$ cat config.mk
export PLATFORM = asap7
export DESIGN_NAME = sp1_seq_sub
export DESIGN_NICKNAME = d
export VERILOG_FILES = /design/src/rtl/sp1_seq_sub.sv
export SDC_FILE = /design/constraint.sdc
export NUM_CORES = 1
export LEC_CHECK = 0
export ABC_AREA = 1
export BUFFER_PORTS_ARGS = -buffer_cell BUFx2_ASAP7_75t_R
export CAP_MARGIN = 10
export CORE_MARGIN = 1
export CORE_UTILIZATION = 43
export CORNER = BC
export DETAILED_ROUTE_END_ITERATION = 12
export SYNTH_ARGS = -nofsm -noshare
export SYNTH_HDL_FRONTEND = slang
export SYNTH_SLANG_ARGS = --single-unit
export TNS_END_PERCENT = 20
$ cat constraint.sdc
# times in ps, capacitances in fF
create_clock -name clk -period 390 [get_ports clk]
set_input_delay 78 -clock clk [delete_from_list [all_inputs] [get_ports clk]]
set_output_delay 78 -clock clk [all_outputs]
set_load 1 [all_outputs]
$ cat src/rtl/sp1_seq_sub.sv
// Multi-cycle unsigned subtractor: y = (a - b) mod 2^DW, bo = (a < b), computed
// SW bits per clock with a rippled borrow, behind a valid/ready request/response pair.
//
// Handshake: a request transfers on a rising edge where req_valid && req_ready; a
// response transfers on a rising edge where rsp_valid && rsp_ready. req_ready and
// rsp_valid are pure decodes of the state register. Operands only matter on the
// transfer edge. y/bo are held from DONE entry until the next DONE entry.
module sp1_seq_sub #(
    parameter int DW = 32,
    parameter int SW = 8
) (
    input  logic          clk,
    input  logic          rst,
    input  logic          req_valid,
    output logic          req_ready,
    input  logic [DW-1:0] a,
    input  logic [DW-1:0] b,
    output logic          rsp_valid,
    input  logic          rsp_ready,
    output logic [DW-1:0] y,
    output logic          bo,
    output logic [1:0]    dbg_state
);
    localparam int N  = DW / SW;
    localparam int CW = $clog2(N + 1);

    typedef enum logic [1:0] {
        IDLE = 2'd0,
        RUN  = 2'd1,
        DONE = 2'd2
    } state_t;

    state_t        state_q, state_d;
    logic [DW-1:0] a_q, a_d;
    logic [DW-1:0] b_q, b_d;
    logic [DW-1:0] acc_q, acc_d;
    logic [DW-1:0] y_q, y_d;
    logic          borrow_q, borrow_d;
    logic          bo_q, bo_d;
    logic [CW-1:0] cnt_q, cnt_d;

    logic [SW:0]   step_sum;
    logic [SW-1:0] step_diff;
    logic          step_borrow;
    logic [DW-1:0] diff_ext;
    logic [DW-1:0] acc_shift;
    logic          last_step;

    // One SW-bit slice: the extra top bit of the (SW+1)-bit result is the borrow out.
    assign step_sum    = {1'b0, a_q[SW-1:0]} - {1'b0, b_q[SW-1:0]} - {{SW{1'b0}}, borrow_q};
    assign step_diff   = step_sum[SW-1:0];
    assign step_borrow = step_sum[SW];
    assign diff_ext    = DW'(step_diff);
    assign acc_shift   = (acc_q >> SW) | (diff_ext << (DW - SW));
    assign last_step   = (cnt_q == CW'(N - 1));

    // State register
    always_ff @(posedge clk or posedge rst) begin
        if (rst) begin
            state_q <= IDLE;
        end else begin
            state_q <= state_d;
        end
    end

    // Next-state logic
    always_comb begin
        state_d = state_q;
        case (state_q)
            IDLE:    if (req_valid) state_d = RUN;
            RUN:     if (last_step) state_d = DONE;
            DONE:    if (rsp_ready) state_d = IDLE;
            default: state_d = IDLE;
        endcase
    end

    // Output decode
    always_comb begin
        req_ready = (state_q == IDLE);
        rsp_valid = (state_q == DONE);
        y         = y_q;
        bo        = bo_q;
        dbg_state = state_q;
    end

    // Datapath next-state
    always_comb begin
        a_d      = a_q;
        b_d      = b_q;
        acc_d    = acc_q;
        y_d      = y_q;
        borrow_d = borrow_q;
        bo_d     = bo_q;
        cnt_d    = cnt_q;
        case (state_q)
            IDLE: begin
                if (req_valid) begin
                    a_d      = a;
                    b_d      = b;
                    acc_d    = '0;
                    borrow_d = 1'b0;
                    cnt_d    = '0;
                end
            end
            RUN: begin
                a_d      = a_q >> SW;
                b_d      = b_q >> SW;
                acc_d    = acc_shift;
                borrow_d = step_borrow;
                cnt_d    = cnt_q + CW'(1);
                // Publish only on completion so y/bo keep the previous result meanwhile.
                if (last_step) begin
                    y_d  = acc_shift;
                    bo_d = step_borrow;
                end
            end
            default: ;
        endcase
    end

    // Datapath registers
    always_ff @(posedge clk or posedge rst) begin
        if (rst) begin
            a_q      <= '0;
            b_q      <= '0;
            acc_q    <= '0;
            y_q      <= '0;
            borrow_q <= 1'b0;
            bo_q     <= 1'b0;
            cnt_q    <= '0;
        end else begin
            a_q      <= a_d;
            b_q      <= b_d;
            acc_q    <= acc_d;
            y_q      <= y_d;
            borrow_q <= borrow_d;
            bo_q     <= bo_d;
            cnt_q    <= cnt_d;
        end
    end

endmodule
$ cat asap7_excerpts/config.mk
# From asap7/config.mk (excerpt)
# The design's config.mk overrides what is set with ?=.
export DONT_USE_CELLS          = *x1p*_ASAP7* *xp*_ASAP7*
export DONT_USE_CELLS          += SDF* ICG*
export IO_PLACER_H             ?= M4
export IO_PLACER_V             ?= M5
export PLACE_DENSITY ?= 0.60
export MIN_ROUTING_LAYER       ?= M2
export MIN_CLK_ROUTING_LAYER   ?= M4
export MAX_ROUTING_LAYER       ?= M7
$ cat asap7_excerpts/tech.lef
# From asap7/lef/asap7_tech_1x_201209.lef (excerpt)
LAYER M2
  TYPE ROUTING ;
  DIRECTION HORIZONTAL ;
  WIDTH 0.018 ;
  PITCH 0.045 0.036 ;
END M2
LAYER M3
  TYPE ROUTING ;
  DIRECTION VERTICAL ;
  PITCH 0.036 ;
  WIDTH 0.018 ;
END M3
LAYER M4
  TYPE ROUTING ;
  DIRECTION HORIZONTAL ;
  PITCH 0.048 ;
  WIDTH 0.024 ;
END M4
LAYER M5
  TYPE ROUTING ;
  DIRECTION VERTICAL ;
  PITCH 0.048 ;
  WIDTH 0.024 ;
END M5
LAYER M6
  TYPE ROUTING ;
  DIRECTION HORIZONTAL ;
  PITCH 0.064 ;
  WIDTH 0.032 ;
END M6
LAYER M7
  TYPE ROUTING ;
  DIRECTION VERTICAL ;
  PITCH 0.064 ;
  WIDTH 0.032 ;
  TYPE ROUTING ;
  DIRECTION VERTICAL ;
END M7
# From asap7/lef/asap7sc7p5t_28_R_1x_220121a.lef (excerpt)
SITE asap7sc7p5t
  CLASS CORE ;
  SIZE 0.054 BY 0.270 ;
END asap7sc7p5t
$ cat asap7_excerpts/setRC.tcl
# From asap7/setRC.tcl (excerpt)
# Resistance in kohm and capacitance in fF, per um of wire. Final timing uses extracted values instead.
set_layer_rc -layer M2 -resistance 4.62311E-02 -capacitance 1.84542E-01
set_layer_rc -layer M3 -resistance 3.63251E-02 -capacitance 1.53955E-01
set_layer_rc -layer M4 -resistance 2.03083E-02 -capacitance 1.89434E-01
set_layer_rc -layer M5 -resistance 1.93005E-02 -capacitance 1.71593E-01
set_layer_rc -layer M6 -resistance 1.18619E-02 -capacitance 1.76146E-01
set_layer_rc -layer M7 -resistance 1.25311E-02 -capacitance 1.47030E-01
set_wire_rc -signal -resistance 3.23151E-02 -capacitance 1.73323E-01
set_wire_rc -clock -resistance 5.13971E-02 -capacitance 1.44549E-01
$ cat asap7_excerpts/cells.lib
/* An excerpt, not the whole library; the values are those that the flow read. Cells: for some kinds
   of gate, the type with the most total area after synthesis of the first run. It also covers part
   of the worst setup path after layout of the first run. Some of that path's arcs have their delay
   table, with only the index points near the path's slews and loads. Further tables are examples,
   with their first few index points only. All files have the units and conditions of the first.
   Other cells, attributes and tables are omitted. */
/* asap7/lib/NLDM/asap7sc7p5t_AO_RVT_FF_nldm_211120.lib.gz */
library (asap7sc7p5t_AO_RVT_FF_nldm_211120) {
  delay_model : table_lookup;
  capacitive_load_unit (1,ff);
  leakage_power_unit : "1pW";
  time_unit : "1ps";
  voltage_unit : "1V";
  nom_temperature : 0;
  nom_voltage : 0.77;
  operating_conditions (PVT_0P77V_0C) {
    process : 1;
    temperature : 0;
    voltage : 0.77;
  }
  cell (AO21x1_ASAP7_75t_R) {
    area : 0.08748;
    leakage_power () {
      value : 82.0151;
    }
    pin (Y) {
      direction : output;
      function : "(A1 * A2) + (B)";
      max_capacitance : 46.08;
    }
    pin (A1) {
      direction : input;
      capacitance : 0.620008;
      rise_capacitance : 0.620008;
      fall_capacitance : 0.611597;
    }
    pin (A2) {
      direction : input;
      capacitance : 0.634173;
      rise_capacitance : 0.634173;
      fall_capacitance : 0.634001;
    }
    pin (B) {
      direction : input;
      capacitance : 0.634463;
      rise_capacitance : 0.626818;
      fall_capacitance : 0.634463;
    }
  }
}
/* asap7/lib/NLDM/asap7sc7p5t_INVBUF_RVT_FF_nldm_220122.lib.gz */
library (asap7sc7p5t_INVBUF_RVT_FF_nldm_211120) {
  lu_table_template (delay_template_7x7_x1) {
    variable_1 : input_net_transition;
    variable_2 : total_output_net_capacitance;
  }
  cell (BUFx2_ASAP7_75t_R) {
    area : 0.0729;
    pin (Y) {
      direction : output;
      function : "A";
      max_capacitance : 92.16;
      timing () {
        related_pin : "A";
        timing_sense : positive_unate;
        timing_type : combinational;
        cell_fall (delay_template_7x7_x1) {
          index_1 ("20, 40");
          index_2 ("1.44, 2.88");
          values ( \
            "18.1586, 20.3794", \
            "22.9131, 25.2633" \
          );
        }
      }
    }
    pin (A) {
      direction : input;
      capacitance : 0.577042;
      rise_capacitance : 0.577042;
      fall_capacitance : 0.576706;
    }
  }
  cell (BUFx3_ASAP7_75t_R) {
    area : 0.08748;
    pin (Y) {
      direction : output;
      function : "A";
      max_capacitance : 92.16;
      timing () {
        related_pin : "A";
        timing_sense : positive_unate;
        timing_type : combinational;
        cell_fall (delay_template_7x7_x1) {
          index_1 ("10, 20, 40");
          index_2 ("23.04, 46.08");
          values ( \
            "31.9999, 49.9048", \
            "35.091, 52.977", \
            "40.0614, 57.9568" \
          );
        }
      }
    }
    pin (A) {
      direction : input;
      capacitance : 0.693513;
      rise_capacitance : 0.693366;
      fall_capacitance : 0.693513;
    }
  }
  cell (INVx1_ASAP7_75t_R) {
    area : 0.04374;
    leakage_power () {
      value : 32.6162;
    }
    pin (Y) {
      direction : output;
      function : "!A";
      max_capacitance : 46.08;
    }
    pin (A) {
      direction : input;
      capacitance : 0.683716;
      rise_capacitance : 0.683678;
      fall_capacitance : 0.683716;
    }
  }
}
/* asap7/lib/NLDM/asap7sc7p5t_OA_RVT_FF_nldm_211120.lib.gz */
library (asap7sc7p5t_OA_RVT_FF_nldm_211120) {
  cell (OA21x2_ASAP7_75t_R) {
    area : 0.10206;
    leakage_power () {
      value : 118.393;
    }
    pin (Y) {
      direction : output;
      function : "(A1 * B) + (A2 * B)";
      max_capacitance : 92.16;
    }
    pin (A1) {
      direction : input;
      capacitance : 0.618357;
      rise_capacitance : 0.61012;
      fall_capacitance : 0.618357;
    }
    pin (A2) {
      direction : input;
      capacitance : 0.64849;
      rise_capacitance : 0.64849;
      fall_capacitance : 0.648421;
    }
    pin (B) {
      direction : input;
      capacitance : 0.636321;
      rise_capacitance : 0.636321;
      fall_capacitance : 0.629252;
    }
  }
}
/* asap7/lib/NLDM/asap7sc7p5t_SIMPLE_RVT_FF_nldm_211120.lib.gz */
library (asap7sc7p5t_SIMPLE_RVT_FF_nldm_250407) {
  lu_table_template (delay_template_7x7) {
    variable_1 : input_net_transition;
    variable_2 : total_output_net_capacitance;
  }
  cell (AND2x2_ASAP7_75t_R) {
    area : 0.08748;
    pin (Y) {
      direction : output;
      function : "(A * B)";
      max_capacitance : 92.16;
      timing () {
        related_pin : "A";
        timing_sense : positive_unate;
        timing_type : combinational;
        cell_fall (delay_template_7x7) {
          index_1 ("40, 80, 160");
          index_2 ("5.76, 11.52, 23.04");
          values ( \
            "31.3662, 38.4146, 51.9648", \
            "39.1746, 46.3279, 59.9448", \
            "50.5439, 57.8752, 71.442" \
          );
        }
      }
    }
    pin (A) {
      direction : input;
      capacitance : 0.565527;
      rise_capacitance : 0.565527;
      fall_capacitance : 0.554236;
    }
    pin (B) {
      direction : input;
      capacitance : 0.577011;
      rise_capacitance : 0.576139;
      fall_capacitance : 0.577011;
    }
  }
  cell (NOR2x1_ASAP7_75t_R) {
    area : 0.08748;
    cell_leakage_power : 45.8729;
    leakage_power () {
      value : 45.8729;
    }
    pin (Y) {
      direction : output;
      function : "(!A * !B)";
      max_capacitance : 46.08;
    }
    pin (A) {
      direction : input;
      capacitance : 1.08944;
      rise_capacitance : 1.05275;
      fall_capacitance : 1.08944;
    }
    pin (B) {
      direction : input;
      capacitance : 1.10419;
      rise_capacitance : 1.10419;
      fall_capacitance : 1.10223;
    }
  }
}
/* asap7/lib/NLDM/asap7sc7p5t_SEQ_RVT_FF_nldm_220123.lib */
library (asap7sc7p5t_SEQ_RVT_FF_nldm_220123) {
  lu_table_template (delay_template_7x7) {
    variable_1 : input_net_transition;
    variable_2 : total_output_net_capacitance;
  }
  power_lut_template (passive_power_template_7x1) {
    variable_1 : input_transition_time;
  }
  cell (DFFASRHQNx1_ASAP7_75t_R) {
    area : 0.37908;
    leakage_power () {
      value : 190.671;
    }
    pin (QN) {
      direction : output;
      function : "IQN";
      max_capacitance : 46.08;
      timing () {
        related_pin : "CLK";
        timing_sense : non_unate;
        timing_type : rising_edge;
        cell_fall (delay_template_7x7) {
          index_1 ("10, 20");
          index_2 ("1.44, 2.88, 5.76");
          values ( \
            "41.9779, 48.2945, 57.9249", \
            "44.7739, 51.0991, 60.73" \
          );
        }
      }
    }
    pin (CLK) {
      direction : input;
      capacitance : 0.503152;
      rise_capacitance : 0.503152;
      fall_capacitance : 0.502958;
      internal_power () {
        when : "(!D * !RESETN * !SETN * !QN)";
        rise_power (passive_power_template_7x1) {
          index_1 ("5, 10, 20");
          values ( \
            "0.3345, 0.32966, 0.324972" \
          );
        }
      }
    }
    pin (D) {
      direction : input;
      capacitance : 0.623429;
      rise_capacitance : 0.623429;
      fall_capacitance : 0.620511;
    }
    pin (RESETN) {
      direction : input;
      capacitance : 0.802909;
      rise_capacitance : 0.802909;
      fall_capacitance : 0.800303;
    }
    pin (SETN) {
      direction : input;
      capacitance : 1.16446;
      rise_capacitance : 1.16211;
      fall_capacitance : 1.16446;
    }
    ff (IQN,IQNN) {
      clear : "!SETN";
      clocked_on : "CLK";
      next_state : "!D";
      preset : "!RESETN";
    }
  }
}
Cells and area after synthesis of the first run, for the excerpt's cell types
{"lib_cell": "DFFASRHQNx1", "count": 127, "total_area_um2": 48.143}
{"lib_cell": "AO21x1", "count": 134, "total_area_um2": 11.722}
{"lib_cell": "INVx1", "count": 127, "total_area_um2": 5.555}
{"lib_cell": "NOR2x1", "count": 52, "total_area_um2": 4.549}
{"lib_cell": "OA21x2", "count": 43, "total_area_um2": 4.389}
{"lib_cell": "BUFx2", "count": 28, "total_area_um2": 2.041}
{"lib_cell": "BUFx3", "count": 4, "total_area_um2": 0.350}
{"lib_cell": "AND2x2", "count": 3, "total_area_um2": 0.262}
{"lib_cell": "other types (15)", "count": 96, "total_area_um2": 11.649}
{"lib_cell": "total", "count": 614, "total_area_um2": 88.661}

Worst setup path after layout of the first run, arc by arc
Loads are pin plus wire capacitance. Wire resistance can move a delay away from a plain table lookup.
{"block": "layout_path_start", "path_type": "reg-to-output", "launch_clock_arrival_ps": 60.9}
{"lib_cell": "DFFASRHQNx1", "pins": "CLK->QN", "edge_in_out": "rise->fall", "input_wire_delay_ps": 0.0, "input_transition_ps": 11.3, "load_fF": 2.86, "cell_delay_ps": 48.5}
{"lib_cell": "BUFx3", "pins": "A->Y", "edge_in_out": "fall->fall", "input_wire_delay_ps": 0.2, "input_transition_ps": 27.1, "load_fF": 25.55, "cell_delay_ps": 35.1}
{"lib_cell": "AND2x2", "pins": "A->Y", "edge_in_out": "fall->fall", "input_wire_delay_ps": 1.1, "input_transition_ps": 50.8, "load_fF": 12.24, "cell_delay_ps": 38.7}
{"lib_cell": "BUFx2", "pins": "A->Y", "edge_in_out": "fall->fall", "input_wire_delay_ps": 4.3, "input_transition_ps": 39.9, "load_fF": 1.16, "cell_delay_ps": 22.4}
{"block": "layout_capture", "arrival_ps": 211.3, "t_required_ps": 312.0, "path_slack_ps": 100.7}

==> reports/qor.csv, run 1 <==
metric,value,unit
pwr-share-comb,0.523,
layout_setup_ws,100.7,ps
drv_slew,0,
path_clk_slew,12,ps
vias,5990,
wire_per_inst,1.842,microns
fin_skew,4.114,ps
startpoint_type,flip-flop,
pwr-share-seq,0.298,
hold_depth,2,
cp_max_fo,31,
hold_class,primary input to flip-flop,
switching_share,0.3667,
r2r_slack,118,ps
grt_pass1_wl,2.848,mm
path_buf_inv,2,
synth_fa_ha_area_frac,0.006907,
grt_pass1_vias,5726,
rsz0062_at_grt,no,
track_usage,0.08263,
worstMarginPinSlew,140.0,ps
avgSynthCellArea,0.1444,sq um
vdd.ir_drop.worst,7.582,mV
setup_viol,0,
coreArea,200.9,sq um
cp.arrival,211,ps
min_period_over_period,0.7418,
p_leak,0.04614,uW
routed_wl,1.748,mm
setup_tns,0,ps
place_hpwl,1.231,mm
clk_latency,61,ps
slew_headroom,0.5625,
io_pins,105,
reg2reg_to,acc_q[31]$_DFFE_PP0P_,
crit_type,flip-flop to output port,
cp.required,312,ps
drive_gt1_frac,0.2462,
mostFrequentLayoutCell,AO21x1,
cp-end-kind,output port,
cp_cell_sequence,BUFx3 > AND2x2 > BUFx2,
syn-cell-area,88.66,sq um
port_buffers,104,
synth_cells,614,
h-tree-depth,4,
dp_slack,120.6,ps
numCtsBuffers,17,
ff2ff_path_depth,12,
ctsResizeCount,0,
diodes,0,
hp-start,b[27],
drc,0,
switchingPower,1093,uW
dieWidth,16.36,microns
cts-root-buf,BUFx4,
slowest_stage,DFFASRHQNx1,
worstHoldEndpoint,b_q[27]$_DFFE_PP0P_,
row_count,52,
synthXorXnorAreaFrac,0.02352,
timing.rr.start,b_q[0]$_DFFE_PP0P_,
drt_first_pass_iters,4,
yosys_register_bits,127,
drtIter0Drc,160,
viasPerCell,6.312,
p_int,1889,uW
gp_congestion,0.5406,
crit_family,buffers and inverters,
cts_buffer_depth,2,
cp_slowest_stage_delay,48,ps
fin_crit,289.3,ps
cts.sinks,127,
power_density,27780,mW/mm^2
die-area,267.6,sq um
cts_setup_buffers,0,
syn2layout_area_growth,21.07,%
outcome,completed,
synthSimpleGateAreaFrac,0.07269,
start_util,0.4413,
nNetsFinal,903,
cts_tree,built,
synth_comb_area_leader,compound AO/OA/AOI/OAI gates,
yosys.cell_types.count,23,
fmax,3.457,GHz
cap_violations,0,
synth-compound-area-share,0.2503,
hold_violations,0,
final_cell_mix,"AO21x1 (134), DFFASRHQNx1 (127), TIEHIx1 (127)",
drtAntennaViolNets,0,
clkPwrFrac,0.179,
hold_buffers,0,
die_h,16.36,microns
yosysSeqAreaShare,0.5430,
ys_warn_count,1,
grt_max_degree,87,
grt_remaining_overflow,0,
-- synthesized netlist by cell type --
master / instances / area (sq um)
AOI21x1: 6 / 0.6998
XNOR2x2: 7 / 1.123
NOR2x1: 52 / 4.549
BUFx3: 4 / 0.3499
OA21x2: 43 / 4.389
AND3x1: 8 / 0.6998
BUFx2: 28 / 2.041
INVx3: 1 / 0.07290
AO32x1: 38 / 4.432
AND2x2: 3 / 0.2624
DFFASRHQNx1: 127 / 48.14
INVx5: 1 / 0.1021
BUFx6f: 7 / 1.021
AO21x1: 134 / 11.72
AO22x1: 1 / 0.1312
OAI21x1: 7 / 0.8165
INVx1: 127 / 5.555
OR3x1: 1 / 0.08748
NAND2x1: 8 / 0.6998
NOR2x2: 1 / 0.1458
TIEHIx1: 1 / 0.04374
XOR2x2: 6 / 0.9623
FAx1: 3 / 0.6124
-- per-layer routing --
| metal | vias up | global-route usage | wire, microns |
|---|---|---|---|
| M7 | - | 0 | 0 |
| M4 | 57 | 0.03233 | 162 |
| M6 | 0 | 0 | 0 |
| M5 | 0 | 0.02574 | 56 |
| M1 | 2302 | - | - |
| M3 | 290 | 0.1651 | 870 |
| M2 | 3341 | 0.1838 | 658 |
-- final cells by class --
cell class | instances | area, sq um
Clock buffer | 22 | 4.257
Fill cell | 1115 | 93.57
Inverter | 129 | 5.759
Clock inverter | 10 | 0.9040
Tap cell | 104 | 3.033
Sequential cell | 127 | 48.14
Timing Repair Buffer | 112 | 8.340
Tie cell | 127 | 5.555
Multi-Input combinational cell | 318 | 31.35
-- how the worst max path moves through the flow --
stage | startpoint | to | slack, ps | depth (start not counted)
final | dbg_state[1]$_DFFE_PP0P_ | req_ready | 101 | 3
after global routing | dbg_state[1]$_DFFE_PP0P_ | req_ready | 94 | 3
after CTS | dbg_state[1]$_DFFE_PP0P_ | req_ready | 99 | 3
after detailed placement | b_q[0]$_DFFE_PP0P_ | acc_q[31]$_DFFE_PP0P_ | 121 | 12
after global placement | b_q[0]$_DFFE_PP0P_ | acc_q[31]$_DFFE_PP0P_ | 126 | 12
after floorplan | rst | a_q[0]$_DFFE_PP0P_ | 76 | 1
-- sequential cells by signal (all words and copies together) (netlist names) --
signal     count
a_q           32
acc_q         24
b_q           32
bo             1
borrow_q       1
cnt_q          3
dbg_state      2
y             32
-- per-stage QoR --
step	cells	cell area (sq um)	total power, uW	hold WS, ps	util
6_report	949	107.3	2982	29.71	0.5343
5_1_grt	949	107.3	3097	26.55	0.5343
4_1_cts	949	107.3	2998	28.16	0.5343
3_5_place_dp	917	102.2	2464	45.99	0.5086
3_3_place_gp	917	102.2	2446	45.65	0.5086
2_1_floorplan	740	94.17	2300	44.73	-
-- kinds of logic after synthesis --
logic type	after synthesis
fa+ha+maj	3
simple gates	73
xor+xnor	13
flops	127
other cells	1
compound gates	229
buf+inv	168
-- power groups by stage --
stage	logic [uW]	registers, uW	clock network, uW
finish	1560	890	533
global placement	1550	898	0
floorplan	1410	892	0
global route	1640	902	556
detailed placement	1560	901	0
CTS	1570	892	539
-- worst register-to-register path, stage by stage (launching register included) --
cell and delay, ps:
DFFASRHQNx1 40, INVx1 13, FAx1 19, INVx1 12, FAx1 26, AOI21x1 15, OAI21x1 22, OAI21x1 14
OAI21x1 14, INVx1 12, FAx1 21, XOR2x2 31, AO32x1 18
No activity file was read; power rests on OpenSTA's default activity.
==> run 2: changes to the inputs <==
Settings changed: PLACE_DENSITY set to 0.67.
Clock period 390 ps to 230 ps, I/O delays scaled along.
==> reports/qor.csv, run 2 (synthesis gave the netlist of run 1 again) <==
metric,value,unit
outcome,finished with violations,
violations,setup timing,
drv_slew,0,
h-tree-depth,4,
fin_skew,3.177,ps
place_inst,929,
path_clk_slew,10,ps
hold_depth,3,
cts-root-buf,BUFx4,
min_period_over_period,1.085,
hold_violations,0,
ff2ff_path_depth,12,
drc,0,
viasPerCell,6.270,
cp_max_fo,2,
wire_per_inst,1.777,microns
design_area,110.5,sq um
die_h,16.36,microns
slew_headroom,0.6605,
drive_gt1_frac,0.2746,
cts_tree,built,
worstMarginPinSlew,108.6,ps
drtIter0Drc,143,
fmax,4.006,GHz
diodes,0,
grt_pass1_wl,2.799,mm
io_pins,105,
reg2reg_to,acc_q[31]$_DFFE_PP0P_,
p_leak,0.04881,uW
power_density,46960,mW/mm^2
dieWidth,16.36,microns
grt_max_degree,61,
r2r_slack,-20,ps
dp_slack,-22.99,ps
grt_pass1_vias,5764,
cap_violations,0,
drt_first_pass_iters,4,
cp.required,275,ps
cp-end-kind,flip-flop,
fill_cells,1072,
start_util,0.4413,
nNetsFinal,935,
mostFrequentLayoutCell,AO21x1,
coreArea,200.9,sq um
die-area,267.6,sq um
dr_wl_m3,841,microns
vias,6132,
cts.sinks,127,
fin_crit,249.6,ps
p_total,5188,uW
row_count,52,
route.m4.wl,219,microns
instances_no_fill,978,
crit_type,flip-flop to flip-flop,
gp_congestion,0.5417,
port_buffers,104,
vdd.ir_drop.worst,13.49,mV
syn2layout_area_growth,24.60,%
setup_viol,6,
hold_class,primary input to flip-flop,
track_usage,0.08193,
clk_latency,60,ps
routed_wl,1.738,mm
hp-start,rsp_ready,
cp.arrival,295,ps
startpoint_type,flip-flop,
final_cell_mix,"AO21x1 (134), DFFASRHQNx1 (127), TIEHIx1 (127)",
wl_m2,628,microns
place_hpwl,1.226,mm
worstHoldEndpoint,dbg_state[1]$_DFFE_PP0P_,
cts_buffer_depth,2,
numCtsBuffers,17,
whs,2.991,ps
layout_setup_ws,-19.61,ps
post_dp_cell_area,103.3,sq um
rsz0062_at_grt,yes,
drtAntennaViolNets,0,
timing.rr.start,b_q[0]$_DFFE_PP0P_,
grt_remaining_overflow,0,
run 2: cell types whose count changed in the layout (fill, tap and decap cells not counted), moves of 2 or more:
cell and change:
INVx5 -5, INVx4 -2, BUFx3 +12, INVx1 -2, BUFx8 +4, BUFx6f +4
BUFx2 +15
run 2: repair_timing:
action,4_1_cts,5_1_grt
setup buffers,2,1
hold buffers,17,0
gates resized for setup,5,6
setup endpoints to repair,7,8
hold endpoints to repair,30,0
pin swaps,5,3
run 2: worst max-delay path by stage:
stage / start / endpoint
global route: b_q[0]$_DFFE_PP0P_ / acc_q[31]$_DFFE_PP0P_
CTS: b_q[0]$_DFFE_PP0P_ / acc_q[31]$_DFFE_PP0P_
detailed placement: b_q[0]$_DFFE_PP0P_ / acc_q[31]$_DFFE_PP0P_
finish: b_q[0]$_DFFE_PP0P_ / acc_q[31]$_DFFE_PP0P_
global placement: b_q[0]$_DFFE_PP0P_ / acc_q[31]$_DFFE_PP0P_
floorplan: b_q[0]$_DFFE_PP0P_ / acc_q[31]$_DFFE_PP0P_
run 2: routing by layer:
layer | GRT usage | part of all wire
M5 | 0.02421 | 0.028
M6 | 0 | 0
M2 | 0.1780 | 0.36
M4 | 0.04458 | 0.13
M3 | 0.1584 | 0.48
M7 | 0 | 0
run 2: cell type report:
cell class                      count  area [sq um]  share of cell area
Clock buffer                       26         5.118             0.04632
Clock inverter                      3        0.2187            0.001980
Inverter                          129         5.803             0.05253
Multi-Input combinational cell    318         31.46              0.2848
Sequential cell                   127         48.14              0.4358
Tap cell                          104         3.033             0.02745
Tie cell                          127         5.555             0.05028
Timing Repair Buffer              144         11.14              0.1008
run 2: per-stage QoR:
stage               utilization  setup TNS (ps)
floorplan                     -          -66.08
global placement         0.5144          -49.39
detailed placement       0.5144          -62.66
CTS                      0.5484          -63.59
global route             0.5499          -148.6
finish                   0.5499          -71.00
run 2: report_power, final:
part           leakage, uW  switching, uW  internal, uW  total (uW)
registers           0.0142            192          1320        1510
logic               0.0297           1310          1430        2740
clock network      0.00495            322           619         941
total               0.0488           1830          3360        5190
run 2: critical path, stage by stage (launching register included):
cell and delay (ps):
DFFASRHQNx1 42, INVx2 10, FAx1 17, INVx1 14, FAx1 26, AOI21x1 14
OAI21x1 15, OAI21x1 11, OAI21x1 11, INVx1 10, FAx1 17, XOR2x2 29
AO32x1 17
==> run 3: changes to the inputs <==
Settings changed: ABC_AREA 1 to not set.
==> reports/qor.csv, run 3 <==
metric,value,unit
dp_slack,-45.54,ps
rsz0062_at_grt,yes,
layout_setup_ws,-39.77,ps
final_cell_mix,"DFFASRHQNx1 (127), TIEHIx1 (127), BUFx2 (120)",
gp_congestion,0.5463,
dieWidth,16.41,microns
switchingPower,2036,uW
p_int,3449,uW
clk_latency,62,ps
setup_viol,12,
startpoint_type,flip-flop,
grt_pass1_wl,2.819,mm
yosysTopAreaCellShare,0.5394,
track_usage,0.08150,
drive_gt1_frac,0.3692,
post_dp_cell_area,106.8,sq um
slowest_stage,DFFASRHQNx1,
outcome,finished with violations,
design_area,114.2,sq um
nNetsFinal,903,
pwr-share-comb,0.515,
min_period_over_period,1.173,
pwr-share-seq,0.308,
path_clk_slew,12,ps
violations,setup timing,
clkPwrFrac,0.177,
cts.sinks,127,
cp-end-kind,flip-flop,
syn2layout_area_growth,28.00,%
h-tree-depth,4,
vias,6103,
coreArea,205.5,sq um
vdd.ir_drop.worst,12.51,mV
whs,9.496,ps
path_buf_inv,2,
worstMarginPinSlew,96.36,ps
slew_headroom,0.6989,
crit_path_frequent_cell,FAx1,
cap_violations,0,
ys_warn_count,1,
hold_class,primary input to flip-flop,
fill_cells,1056,
cp.required,275,ps
wire_per_inst,1.795,microns
r2r_slack,-40,ps
row_count,53,
drtAntennaViolNets,0,
grt_remaining_overflow,0,
drv_slew,0,
synth_top_cells_by_count,"DFFASRHQNx1 (127), NAND2x1 (78), INVx1 (74)",
power_density,48020,mW/mm^2
grt_pass1_vias,5839,
switching_share,0.3712,
numCtsBuffers,17,
yosys_register_bits,127,
synth_area_leaders,"DFFASRHQNx1 (54%), NAND2x1 (7.6%), AOI21x1 (6.5%)",
p_leak,0.05224,uW
yosys.cell_types.count,31,
fmax,3.707,GHz
synth_cells,558,
cp_max_fo,3,
fin_skew,3.931,ps
synth_ff_type,DFFASRHQNx1,
fin_crit,269.8,ps
diodes,0,
die-area,269.2,sq um
synth_top_area_cell,DFFASRHQNx1,
avgSynthCellArea,0.1600,sq um
start_util,0.4342,
async_flop_share,1.000,
drtIter0Drc,124,
io_pins,105,
cp.arrival,314,ps
drt_first_pass_iters,3,
routed_wl,1.707,mm
cts-root-buf,BUFx4,
viasPerCell,6.417,
die_h,16.41,microns
hold_violations,0,
place_hpwl,1.295,mm
crit_type,flip-flop to flip-flop,
cts_tree,built,
grt_max_degree,42,
cp_cell_sequence,INVx1 > FAx1 > INVx1 > FAx1 > NAND2x1 > OA211x2 > AO221x1 > AND2x2 > FAx1 > XNOR2x2 > OAI22x1,
synth.most_common_cell,DFFASRHQNx1,
syn-cell-area,89.26,sq um
cts_buffer_depth,2,
crit_family,compound AO/OA/AOI/OAI gates,
yosysSeqAreaShare,0.5394,
drc,0,
cp_slowest_stage_delay,42,ps
port_buffers,104,
## run 3: changes by cell type after synthesis, sizes merged, moves of 19 or more
cell | previous run | this run
AO21 | 134 | 18
NOR2 | 53 | 3
OAI22 | 0 | 19
AOI21 | 6 | 50
INV | 129 | 74
NAND2 | 8 | 78
OA211 | 0 | 50
## run 3: final cells by class
type / instances / area [sq um] / area share
Tap cell: 106 / 3.091 / 0.02705
Tie cell: 127 / 5.555 / 0.04862
Multi-Input combinational cell: 316 / 34.86 / 0.3051
Clock inverter: 9 / 0.8019 / 0.007019
Timing Repair Buffer: 169 / 13.73 / 0.1202
Sequential cell: 127 / 48.14 / 0.4214
Clock buffer: 23 / 4.768 / 0.04173
Inverter: 74 / 3.295 / 0.02884
## run 3: power by group through the flow
stage	Combinational (uW)	Clock, uW	Sequential, uW
2_1_floorplan	2310	0	1690
6_report	2820	972	1690
3_3_place_gp	2760	0	1700
4_1_cts	2830	981	1690
3_5_place_dp	2790	0	1710
5_1_grt	2970	1010	1710
## run 3: logic make-up (layout without fill, tap and decap cells)
kind of cell | Yosys count | after routing | share of synthesized area
compound gates | 204 | 204 | 0.2645
flops | 127 | 127 | 0.5394
buf+inv | 114 | 275 | 0.07155
simple gates | 98 | 98 | 0.09752
xor+xnor | 10 | 10 | 0.01829
fa+ha+maj | 4 | 4 | 0.008331
other cells | 1 | 127 | 0.0004900
## run 3: final timing paths
kind / startpoint / to / cells past startpoint
worst max-delay path: b_q[0]$_DFFE_PP0P_ / acc_q[31]$_DFFE_PP0P_ / 11
worst min-delay path: b[28] / b_q[28]$_DFFE_PP0P_ / 3
worst min register to register: acc_q[25]$_DFFE_PP0P_ / acc_q[17]$_DFFE_PP0P_ / 1
max in group asynchronous: rst / acc_q[8]$_DFFE_PP0P_ / 4
min in group asynchronous: rst / y[18]$_DFFE_PP0P_ / 3
worst max register to register: b_q[0]$_DFFE_PP0P_ / acc_q[31]$_DFFE_PP0P_ / 11
## run 3: worst register-to-register path: cells and delay by family (launching register included)
family	cells	stage delay (ps)
flip-flops	1	42
XOR/XNOR	1	31
AO/OA/AOI/OAI	3	65
adder cells (fa/ha/maj)	3	63
AND/OR/NAND/NOR	2	29
buffers and inverters	2	24
## run 3: layer usage
metal | share of wire | GRT usage | wire length [microns] | up-vias
M7 | 0 | 0 | 0 | -
M6 | 0 | 0 | 0 | 0
M5 | 0.029 | 0.02359 | 50 | 0
M4 | 0.084 | 0.03057 | 144 | 57
M3 | 0.51 | 0.1659 | 875 | 297
M2 | 0.37 | 0.1805 | 636 | 3431
M1 | - | - | - | 2318
## run 3: stage by stage
step | TNS (ps) | instances | utilization | total power [uW]
finish | -199.6 | 951 | 0.5558 | 5486
detailed placement | -171.9 | 898 | 0.5196 | 4502
floorplan | -164.6 | 684 | - | 3992
CTS | -194.9 | 949 | 0.5550 | 5504
global route | -311.6 | 951 | 0.5558 | 5688
global placement | -154.9 | 898 | 0.5196 | 4456
## run 3: timing repair
action | CTS | global route
resized for setup | 8 | 0
setup buffers | 2 | 1
pin swaps | 10 | 1
hold buffers | 17 | 1
endpoints found under the setup margin | 9 | 14
endpoints found under the hold margin | 17 | 1
